$ cat config.mk
export PLATFORM = ihp-sg13g2
export DESIGN_NAME = mem_stage
export DESIGN_NICKNAME = d
export VERILOG_FILES = /design/src/rtl/mem_stage.sv
export SDC_FILE = /design/constraint.sdc
export NUM_CORES = 1
export LEC_CHECK = 0
export BUFFER_PORTS_ARGS = -buffer_cell sg13g2_buf_1
export CAP_MARGIN = 0
export CELL_PAD_IN_SITES_DETAIL_PLACEMENT = 1
export CELL_PAD_IN_SITES_GLOBAL_PLACEMENT = 1
export CORE_ASPECT_RATIO = 2
export CORE_UTILIZATION = 28
export DETAILED_ROUTE_END_ITERATION = 8
export PLACE_DENSITY_LB_ADDON = 0.1
export SYNTH_ARGS = -nofsm -noshare
export SYNTH_HDL_FRONTEND = slang
export SYNTH_SLANG_ARGS = --single-unit
$ cat constraint.sdc
create_clock -name i_clk -period 1.3 [get_ports i_clk]
set_clock_uncertainty 0.1 [all_clocks]
set_input_delay 0.26 -clock i_clk [delete_from_list [all_inputs] [get_ports i_clk]]
set_output_delay 0.26 -clock i_clk [all_outputs]
set_load 0.01 [all_outputs]
$ cat src/rtl/mem_stage.sv
// mem_stage: memory-access stage of the 16-bit pipeline. It issues the EX/MEM load or store over a req/ack handshake, stalls the front of the pipeline until the access completes, and registers the MEM/WB writeback state.
// Ports: i_clk, i_rst_n (sync, active-low); EX/MEM inputs i_*_exmem; data-memory port o_dmem_req/we/addr/wdata, i_dmem_rdata/ack;
//        o_mem_stall freezes upstream stages; MEM/WB outputs o_rf_wen_memwb, o_rf_waddr_memwb, o_wb_data_memwb; o_dmem_err sticky timeout flag.
// Optional feature: define MEM_TIMEOUT_EN to abort accesses left unacknowledged for TIMEOUT req cycles.
module mem_stage #(
   parameter int TIMEOUT = 16
) (
   input  logic        i_clk,
   input  logic        i_rst_n,
   input  logic        i_dmem_wen_exmem,
   input  logic        i_mem2reg_exmem,
   input  logic        i_rf_wen_exmem,
   input  logic [3:0]  i_rf_waddr_exmem,
   input  logic [15:0] i_aluout_exmem,
   input  logic [15:0] i_rdata2_exmem,
   input  logic        i_nop_lw_exmem,
   input  logic        i_nop_sw_exmem,
   input  logic        i_jal_exmem,
   input  logic [15:0] i_pc_added_exmem,
   output logic        o_dmem_req,
   output logic        o_dmem_we,
   output logic [15:0] o_dmem_addr,
   output logic [15:0] o_dmem_wdata,
   input  logic [15:0] i_dmem_rdata,
   input  logic        i_dmem_ack,
   output logic        o_mem_stall,
   output logic        o_rf_wen_memwb,
   output logic [3:0]  o_rf_waddr_memwb,
   output logic [15:0] o_wb_data_memwb,
   output logic        o_dmem_err
);
   typedef enum logic {IDLE, WAIT} state_t;
   state_t      r_state, w_next;
   logic        w_ld, w_st, w_abort;
   logic [15:0] w_wb_data;
   logic        r_rf_wen;
   logic [3:0]  r_rf_waddr;
   logic [15:0] r_wb_data;
   assign w_ld         = i_mem2reg_exmem & ~i_nop_lw_exmem;
   assign w_st         = i_dmem_wen_exmem & ~i_nop_sw_exmem;
   assign o_dmem_req   = i_rst_n & (w_ld | w_st);
   assign o_dmem_we    = w_st;
   assign o_dmem_addr  = i_aluout_exmem;
   assign o_dmem_wdata = i_rdata2_exmem;
   assign o_mem_stall  = o_dmem_req & ~i_dmem_ack & ~w_abort;
`ifdef MEM_TIMEOUT_EN
   logic [7:0] r_cnt;
   logic       r_err;
   // Counter reaches TIMEOUT-1 on the TIMEOUT-th unacknowledged req cycle.
   assign w_abort    = o_dmem_req & ~i_dmem_ack & (r_cnt == 8'(TIMEOUT - 1));
   assign o_dmem_err = r_err;
   always_ff @(posedge i_clk) begin
      if (!i_rst_n) begin
         r_cnt <= 8'd0;
         r_err <= 1'b0;
      end else begin
         r_cnt <= o_mem_stall ? r_cnt + 8'd1 : 8'd0;
         r_err <= r_err | w_abort;
      end
   end
`else
   assign w_abort    = 1'b0;
   assign o_dmem_err = 1'b0;
`endif
   // An aborted load has no ack, so it writes back zero.
   assign w_wb_data = i_jal_exmem ? i_pc_added_exmem :
                      i_mem2reg_exmem ? ((w_ld & i_dmem_ack) ? i_dmem_rdata : 16'h0000) :
                      i_aluout_exmem;
   always_comb begin
      w_next = r_state;
      case (r_state)
         IDLE:    w_next = o_mem_stall ? WAIT : IDLE;
         default: w_next = (~o_dmem_req | i_dmem_ack | w_abort) ? IDLE : WAIT;
      endcase
   end
   always_ff @(posedge i_clk) begin
      if (!i_rst_n) begin
         r_state    <= IDLE;
         r_rf_wen   <= 1'b0;
         r_rf_waddr <= 4'd0;
         r_wb_data  <= 16'h0000;
      end else begin
         r_state  <= w_next;
         r_rf_wen <= ~o_mem_stall & i_rf_wen_exmem;
         if (!o_mem_stall) begin
            r_rf_waddr <= i_rf_waddr_exmem;
            r_wb_data  <= w_wb_data;
         end
      end
   end
   assign o_rf_wen_memwb   = r_rf_wen;
   assign o_rf_waddr_memwb = r_rf_waddr;
   assign o_wb_data_memwb  = r_wb_data;
endmodule

==> results of run 1 <==
-- worst paths after layout --
kind / slack (ns) / endpoint / cells past startpoint
setup / recovery: 0.14 / o_mem_stall / 5
hold / removal: 0.11 / o_rf_wen_memwb$_SDFF_PN0_ / 3
setup reg to reg: 0.77 / o_wb_data_memwb[15]$_SDFFE_PN0N_ / 2
hold reg to reg: 0.19 / o_wb_data_memwb[5]$_SDFFE_PN0N_ / 2
-- critical path, stage by stage --
cell and delay (ns):
buf_1 0.11, nand2b_2 0.08, a21oi_2 0.09, buf_1 0.14
buf_1 0.12
-- kinds of logic (layout without fill, tap and decap cells) --
logic type	count (synthesis)	in the layout	share of synthesized area, %
buffers and inverters	48	131	14.8
DFF	21	21	40.0
other	2	22	0.565
and+or+nand+nor	78	78	25.3
AOI/OAI and AO/OA	54	54	19.3
-- metrics by stage --
stage | util [%] | hold WS (ns) | power, mW | std cells
2_1_floorplan | - | 0.187 | 1.11 | 223
3_5_place_dp | 36.5 | 0.178 | 1.21 | 298
5_1_grt | 37.5 | 0.131 | 1.56 | 306
3_3_place_gp | 36.5 | 0.170 | 1.20 | 298
6_report | 37.5 | 0.114 | 1.49 | 306
4_1_cts | 37.5 | 0.106 | 1.51 | 306
-- final cells by class --
| class | instances | area [um2] |
|---|---|---|
| Sequential cell | 21 | 1030 |
| Fill cell | 738 | 5560 |
| Timing Repair Buffer | 120 | 894 |
| Clock buffer | 5 | 72.6 |
| Tie cell | 22 | 160 |
| Multi-Input combinational cell | 132 | 1150 |
| Clock inverter | 3 | 16.3 |
| Inverter | 3 | 16.3 |
-- synthesized netlist by cell type --
cell	number
nor3_1	1
o21ai_1	52
a21oi_1	1
inv_1	3
buf_2	3
nand2b_2	3
buf_1	40
tiehi	1
buf_8	2
nand2_1	40
tielo	1
dfrbpq_1	21
nand2b_1	34
a21oi_2	1
-- layer usage --
layer	vias to the layer above	GRT usage, %
Metal3	2	7.61
Metal2	566	16.2
Metal1	821	-
Metal4	0	0.0285
Metal5	-	0
-- flip-flops by register name, summed over array words and instances (netlist names) --
| signal | cells |
|---|---|
| o_rf_wen_memwb | 1 |
| o_rf_waddr_memwb | 4 |
| o_wb_data_memwb | 16 |
-- power groups by stage --
| stage | combinational [mW] | clock, mW | sequential [mW] |
|---|---|---|---|
| global route | 0.283 | 0.335 | 0.947 |
| detailed placement | 0.252 | 0 | 0.954 |
| global placement | 0.248 | 0 | 0.954 |
| floorplan | 0.149 | 0 | 0.963 |
| finish | 0.246 | 0.298 | 0.943 |
| CTS | 0.253 | 0.313 | 0.943 |
==> flow_summary_export.csv, run 1 <==
group,metric,value,unit
run_status,outcome,"completed",
synthesis,ys_ff_latch,21,
synthesis,synth_cell_types,14,
drt,ant_nets,0,
drt,routed_via_density,4.54,
die,die_width,103,um
power,swShare,20.0,%
timing,tightest_slew,0.143,ns
synthesis,netlist_instances,203,
drt,first_pass_iters,4,
timing,layout_setup_ws,0.142,ns
timing,fmax,864,MHz
die,start_util,28.9,%
final_layout,area.growth.synth_to_final,29.7,%
place,dpl-instance-area,3250,um2
drt,first_iter_violations,47,
clocking,max-clock-path-buffers,2,
timing,fin_crit,1.16,ns
die,die_h,171,um
clocking,insertion_delay,0.19,ns
clocking,root_buffer,"buf_4",
clocking,cts_setup_buffers,0,
final_layout,final_cell_area,3330,um2
drt,drt-wirelength-per-cell,22.4,um
final_layout,layout_common_cells,"113 x buf_1, 52 x o21ai_1, 40 x nand2_1, 34 x nand2b_1",
final_layout,diodes,0,
clocking,ctsHoldBuffers,0,
global_route,grt_max_degree,9,
final_layout,final_layout_size_suffix_gt1_share,5.23,%
power,combPwrFrac,16.6,%
place,port_buffers,100,
drt,vias,1389,
clocking,htreeDepth,2,
global_route,grt_pass1_vias,1553,
timing,setup_violations,0,
clocking,cts_resized,0,
place,dp_slack,0.0247,ns
critical_path,cp-start-kind,"input port",
timing,drv_fanout,0,
die,core_area,8890,um2
timing,tns,0,ns
synthesis,netlist_area,2570,um2
synthesis,synth_top_cell_area_share,40.0,%
place,gp_congestion,0.563,
timing,period_share,89.1,%
global_route,antenna_found_initial,0,
timing,report.final.slew_viol_count,0,
place,dp.final_hpwl,6.17,mm
critical_path,critPathKind,"input port to output pin",
drt,drc,0,
drt,dr_wl_metal4,20,um
synthesis,synth.avg_cell_area,12.7,um2
die,tap_cells,0,
critical_path,crit_start,"i_mem2reg_exmem",
clocking,cts.clk_slew.worst_paths,0.04,ns
clocking,clock_sinks,21,
power,p_leak,325,nW
power,p_int,1.19,mW
timing,rsz0062_at_grt,"no",
critical_path,worst_ep_arrival_time,0.80,ns
power,clkPwrFrac,20.0,%
drt,dr.max_layer_used,"Metal4",
worst_hold_path,hp-class,"input port to flop",
final_layout,mostFrequentLayoutCell,"buf_1",
drt,metal2_length,4.21,mm
critical_path,r2r-start,"o_wb_data_memwb[15]$_SDFFE_PN0N_",
synthesis,synth_top_area_cell,"dfrbpq_1",
power,ir_drop,2.98,mV
power,power_switching,298,uW
critical_path,worstPathMaxFanout,6,
timing,hold_viol,0,
power,power_frac_seq,63.4,%
critical_path,endpoint_kind,"output pin",
die,rows,35,
timing,relSlewSlack,94.3,%
power,powerDensity,446,nW/um2
die,ios,134,
drt,metal3WireLength,2.64,mm
critical_path,cp_data_required_time,0.94,ns
synthesis,ys_seq_area_share,40.0,%
drt,drt_wl_total,6.87,mm
global_route,grt_remaining_overflow,0,
final_layout,nets,382,
synthesis,yosys-top-cells-area,"dfrbpq_1 40%, o21ai_1 18%, nand2b_1 12%",
run,timing.max_cap.violations,0,
die,die-area,17500,um2
clocking,cts_tree,"built",
worst_hold_path,hp-start,"i_rf_wen_exmem",
synthesis,ys_warn_count,1,
global_route,grt_usage,5.65,%
clocking,numCtsBuffers,5,
global_route,grt_pass1_wl,10.4,mm
No activity file was read; power rests on OpenSTA's default activity.
==> run 2: changes to the inputs <==
- CELL_PAD_IN_SITES_DETAIL_PLACEMENT: 1 -> 0
- CELL_PAD_IN_SITES_GLOBAL_PLACEMENT: 1 -> 2
- CORE_UTILIZATION: 28 -> 21
==> run 2 against run 1 <==
Net effect:
- non-clock buffer count is 3 higher
- die area is 24% higher
- sequential power hardly changed
==> flow_summary_export.csv, run 2 (same netlist as run 1, synthesis figures left out) <==
group,metric,value,unit
critical_path,worst_ep_arrival_time,0.99,ns
drt,ant_nets,0,
drt,metal3WireLength,3.03,mm
clocking,max-clock-path-buffers,2,
critical_path,critPathTopFamily,"buffers and inverters",
final_layout,multi_input_area,1150,um2
drt,drt-wirelength-per-cell,23.1,um
final_layout,register_area,1030,um2
global_route,grt_remaining_overflow,0,
global_route,grt_pass1_wl,10.8,mm
clocking,numCtsBuffers,5,
critical_path,cpPeakStageDelay,0.14,ns
worst_hold_path,hp-start,"i_rf_wen_exmem",
run,timing.max_cap.violations,0,
drt,first_iter_violations,28,
critical_path,reg2reg_depth,2,
critical_path,cp_data_required_time,1.21,ns
final_layout,fillers,879,
die,die-area,21700,um2
worst_hold_path,holdPathStages,3,
critical_path,endpoint_kind,"flop",
run_status,outcome,"completed",
clocking,root_buffer,"buf_8",
critical_path,crit_top_cell,"o21ai_1",
drt,first_pass_iters,3,
clocking,cts.clk_slew.worst_paths,0.03,ns
global_route,grt_usage,4.72,%
timing,setup_violations,0,
power,powerDensity,486,nW/um2
timing,rsz0062_at_grt,"no",
power,ir_drop,3.70,mV
critical_path,r2r_end,"o_wb_data_memwb[15]$_SDFFE_PN0N_",
worst_hold_path,hp-class,"input port to flop",
worst_hold_path,hold_end,"o_rf_wen_memwb$_SDFF_PN0_",
final_layout,layout_common_cells,"116 x buf_1, 52 x o21ai_1, 40 x nand2_1, 34 x nand2b_1",
global_route,antenna_found_initial,0,
drt,routed_via_density,4.55,
critical_path,cp-start-kind,"input port",
drt,vias,1405,
critical_path,critPathKind,"input port to flop",
critical_path,cp.buffers_inverters,3,
drt,drc,0,
die,ios,134,
clocking,ctsHoldBuffers,0,
drt,dr.max_layer_used,"Metal4",
power,p_leak,544,nW
die,start_util,21.3,%
die,core_area,12100,um2
timing,fin_crit,1.08,ns
clocking,cts_resized,0,
final_layout,nets,385,
final_layout,area.growth.synth_to_final,33.0,%
final_layout,final_layout_size_suffix_gt1_share,5.18,%
critical_path,path_cells,"buf_1, buf_2, buf_1, nand2_1, o21ai_1, o21ai_1, o21ai_1",
die,die_width,113,um
die,tap_cells,0,
die,die_h,191,um
critical_path,worstPathMaxFanout,8,
place,gp_congestion,0.571,
place,port_buffers,100,
timing,hold_viol,0,
clocking,htreeDepth,2,
drt,drt_wl_total,7.14,mm
clocking,cts_setup_buffers,0,
critical_path,crit_path_top_delay_cell,"buf_2",
final_layout,fin_util,28.4,%
global_route,grt_max_degree,9,
final_layout,diodes,0,
timing,tns,0,ns
place,dp.final_hpwl,6.36,mm
timing,period_share,82.9,%
critical_path,rrSetupSlack,0.78,ns
timing,report.final.slew_viol_count,0,
critical_path,r2r-start,"o_wb_data_memwb[15]$_SDFFE_PN0N_",
timing,tightest_slew,0.145,ns
final_layout,largest_reg_flops,16,
timing,fmax,928,MHz
timing,relSlewSlack,94.2,%
clocking,cts_tree,"built",
clocking,insertion_delay,0.14,ns
global_route,grt_pass1_vias,1622,
timing,drv_fanout,0,
final_layout,mostFrequentLayoutCell,"buf_1",
drt,dr_wl_metal4,13,um
drt,metal2_length,4.10,mm
clocking,clock_sinks,21,
die,rows,41,
run 2: where the power goes:
group          total (mW)  internal, mW  switching, mW
Sequential          0.946         0.932         0.0138
Combinational       0.250         0.114          0.136
Clock               0.467         0.290          0.176
Total                1.66          1.34          0.325
run 2: worst max-delay path by stage:
stage / start / to / depth (start not counted)
final: i_mem2reg_exmem / o_wb_data_memwb[10]$_SDFFE_PN0N_ / 7
after CTS: i_mem2reg_exmem / o_wb_data_memwb[9]$_SDFFE_PN0N_ / 7
after floorplan: i_mem2reg_exmem / o_wb_data_memwb[10]$_SDFFE_PN0N_ / 6
after global routing: i_mem2reg_exmem / o_wb_data_memwb[9]$_SDFFE_PN0N_ / 7
after detailed placement: i_mem2reg_exmem / o_wb_data_memwb[9]$_SDFFE_PN0N_ / 7
after global placement: i_mem2reg_exmem / o_wb_data_memwb[9]$_SDFFE_PN0N_ / 7
run 2: per-layer routing:
| metal | up-vias | global-route usage (%) |
|---|---|---|
| Metal4 | 0 | 0.108 |
| Metal5 | - | 0 |
| Metal3 | 8 | 7.09 |
| Metal1 | 829 | - |
| Metal2 | 568 | 12.2 |
run 2: area by class of cell:
type,count,share of cell area [%]
inverters,3,0.477
clock inverters,3,0.477
clock buffers,5,3.45
repair buffers,123,27.3
multi-input cells,132,33.5
tie cells,22,4.67
flip-flops and latches,21,30.1
run 2: worst min-delay path, stage by stage:
cell    delay [ns]
buf_1         0.05
inv_1         0.03
nor3_1        0.03
run 2: through the flow:
| step | setup WS, ns | std cells | hold slack, ns | power, mW | area [um2] |
|---|---|---|---|---|---|
| global route | 0.0904 | 309 | 0.181 | 1.75 | 3420 |
| floorplan | 0.254 | 223 | 0.187 | 1.11 | 2720 |
| global placement | 0.0512 | 301 | 0.168 | 1.21 | 3290 |
| detailed placement | 0.0393 | 301 | 0.174 | 1.21 | 3290 |
| finish | 0.223 | 309 | 0.169 | 1.66 | 3420 |
| CTS | 0.192 | 309 | 0.160 | 1.69 | 3420 |
==> run 3: changes to the inputs <==
- CORE_UTILIZATION: 21 -> 19
- clock period: 1.3 -> 0.9 ns (I/O delays scaled with it)
==> run 3 against run 2 <==
Net effect:
- sequential share of layout area is 3.3 points lower
- flip-flop and latch count stayed put
- die area is 7.9% higher
- routed wire length is 0.95% higher
- critical endpoint is now o_mem_stall
- via count is 1.9% higher
- sequential power is 45% higher
- global-route usage is 0.34 points lower
- first-iteration DRC count stayed put
==> flow_summary_export.csv, run 3 (same netlist as run 1, synthesis figures left out) <==
group,metric,value,unit
run_status,outcome,"completed",
clocking,ctsHoldBuffers,0,
timing,fmax,1110,MHz
critical_path,endpoint,"o_mem_stall",
critical_path,endpoint_kind,"output pin",
timing,tightest_slew,0.112,ns
global_route,grt_remaining_overflow,0,
clocking,cts.clk_slew.worst_paths,0.03,ns
die,die_h,200,um
final_layout,final_cell_count_no_fill,320,
timing,drv_fanout,0,
critical_path,r2r_end,"o_wb_data_memwb[6]$_SDFFE_PN0N_",
clocking,root_buffer,"buf_8",
final_layout,area.growth.synth_to_final,49.4,%
global_route,grt_usage,4.38,%
critical_path,critPathTopFamily,"buffers and inverters",
place,dp.final_hpwl,6.34,mm
die,start_util,19.4,%
die,tap_cells,0,
power,p_leak,599,nW
die,die-area,23400,um2
critical_path,path_cells,"buf_1, nand2b_2, a21oi_2, buf_8, buf_8",
drt,drt-wirelength-per-cell,22.5,um
final_layout,final_layout_size_suffix_gt1_share,12.8,%
place,gp_congestion,0.573,
critical_path,cp-start-kind,"input port",
die,die_width,117,um
drt,vias,1432,
final_layout,diodes,0,
power,powerDensity,649,nW/um2
clocking,htreeDepth,2,
critical_path,worstPathMaxFanout,3,
critical_path,crit_top_cell,"buf_8",
timing,relSlewSlack,95.5,%
final_layout,fin_util,29.0,%
critical_path,cp.buffers_inverters,3,
final_layout,multi_input_area,1170,um2
final_layout,fillers,981,
drt,routed_via_density,4.48,
timing,rsz0062_at_grt,"yes",
die,rows,43,
die,ios,134,
timing,layout_setup_ws,0.000637,ns
clocking,numCtsBuffers,5,
timing,period_share,99.9,%
final_layout,nets,396,
place,dp_slack,-0.157,ns
final_layout,largest_reg_flops,16,
critical_path,crit_cells,5,
final_layout,register_area,1030,um2
clocking,clock_sinks,21,
timing,fin_hold_ws,0.0842,ns
worst_hold_path,hp-class,"input port to flop",
critical_path,reg2reg_depth,2,
drt,ant_nets,0,
drt,first_iter_violations,28,
power,ir_drop,3.80,mV
drt,drt_wl_total,7.21,mm
drt,first_pass_iters,3,
global_route,grt_max_degree,9,
final_layout,layout_common_cells,"107 x buf_1, 52 x o21ai_1, 36 x nand2_1, 33 x nand2b_1, 23 x buf_8",
place,port_buffers,100,
critical_path,crit_start,"i_nop_sw_exmem",
timing,hold_viol,0,
place,dp.cells,308,
global_route,grt_pass1_vias,1632,
timing,setup_violations,0,
critical_path,worst_ep_arrival_time,0.62,ns
global_route,grt_pass1_wl,10.8,mm
timing,report.final.slew_viol_count,0,
critical_path,crit_path_top_delay_cell,"nand2b_2",
clocking,max-clock-path-buffers,2,
timing,fin_crit,0.899,ns
critical_path,critPathKind,"input port to output pin",
die,core_area,13300,um2
drt,drc,0,
critical_path,rrSetupSlack,0.39,ns
critical_path,cp_data_required_time,0.62,ns
critical_path,r2r-start,"o_wb_data_memwb[6]$_SDFFE_PN0N_",
clocking,cts_tree,"built",
power,total_power,2.49,mW
critical_path,cpPeakStageDelay,0.11,ns
global_route,antenna_found_initial,0,
run,timing.max_cap.violations,0,
final_layout,mostFrequentLayoutCell,"buf_1",
clocking,insertion_delay,0.14,ns
## run 3: cell count changes in the layout (fill, tap and decap cells not counted)
cell and change:
nand2b_2 +1, nand2b_1 -1, buf_16 +1, buf_1 -9, buf_4 +3, nand2_1 -4
buf_8 +16, nand2_2 +4
## run 3: layer usage
| layer | track usage [%] | wire, um |
|---|---|---|
| Metal2 | 10.7 | 3740 |
| Metal4 | 0.0821 | 21 |
| Metal3 | 7.18 | 3450 |
| Metal5 | 0 | 0 |
## run 3: cell type report
class,count,share of cell area [%]
timing repair buffer,134,34.8
multi-input combinational,132,30.4
sequential,21,26.8
tie,22,4.16
clock buffer,5,3.07
clock inverter,3,0.425
inverter,3,0.425
## run 3: how the worst min path moves through the flow
stage                                                 from                          endpoint  slack, ns  cells past startpoint
after detailed placement  o_rf_waddr_memwb[3]$_SDFFE_PN0N_  o_rf_waddr_memwb[3]$_SDFFE_PN0N_       0.18                      2
after CTS                                   i_rf_wen_exmem         o_rf_wen_memwb$_SDFF_PN0_       0.08                      3
after global routing                        i_rf_wen_exmem         o_rf_wen_memwb$_SDFF_PN0_       0.09                      3
after global placement     o_wb_data_memwb[2]$_SDFFE_PN0N_   o_wb_data_memwb[2]$_SDFFE_PN0N_       0.17                      2
after floorplan                             i_rf_wen_exmem         o_rf_wen_memwb$_SDFF_PN0_       0.17                      2
final                                       i_rf_wen_exmem         o_rf_wen_memwb$_SDFF_PN0_       0.08                      3
## run 3: where the power goes
group          internal (mW)  total (mW)  switching (mW)
clock                  0.420       0.679           0.259
sequential              1.35        1.37          0.0212
combinational          0.237       0.447           0.209
total                   2.00        2.49           0.489
## run 3: repair_timing
action	in CTS	in global routing
setup buffers	2	2
setup endpoints to repair	1	19
pin swaps	1	23
hold endpoints to repair	0	0
gates resized for setup	4	17
## run 3: tightest hold or removal path, cell delays in order
cell,delay [ns]
buf_1,0.05
inv_1,0.03
nor3_1,0.03
## run 3: per-stage QoR
step	TNS, ns	area [um2]
detailed placement	-2.61	3530
CTS	-0.0512	3710
global placement	-2.58	3530
global route	-0.153	3840
finish	0	3840
floorplan	-0.706	2720
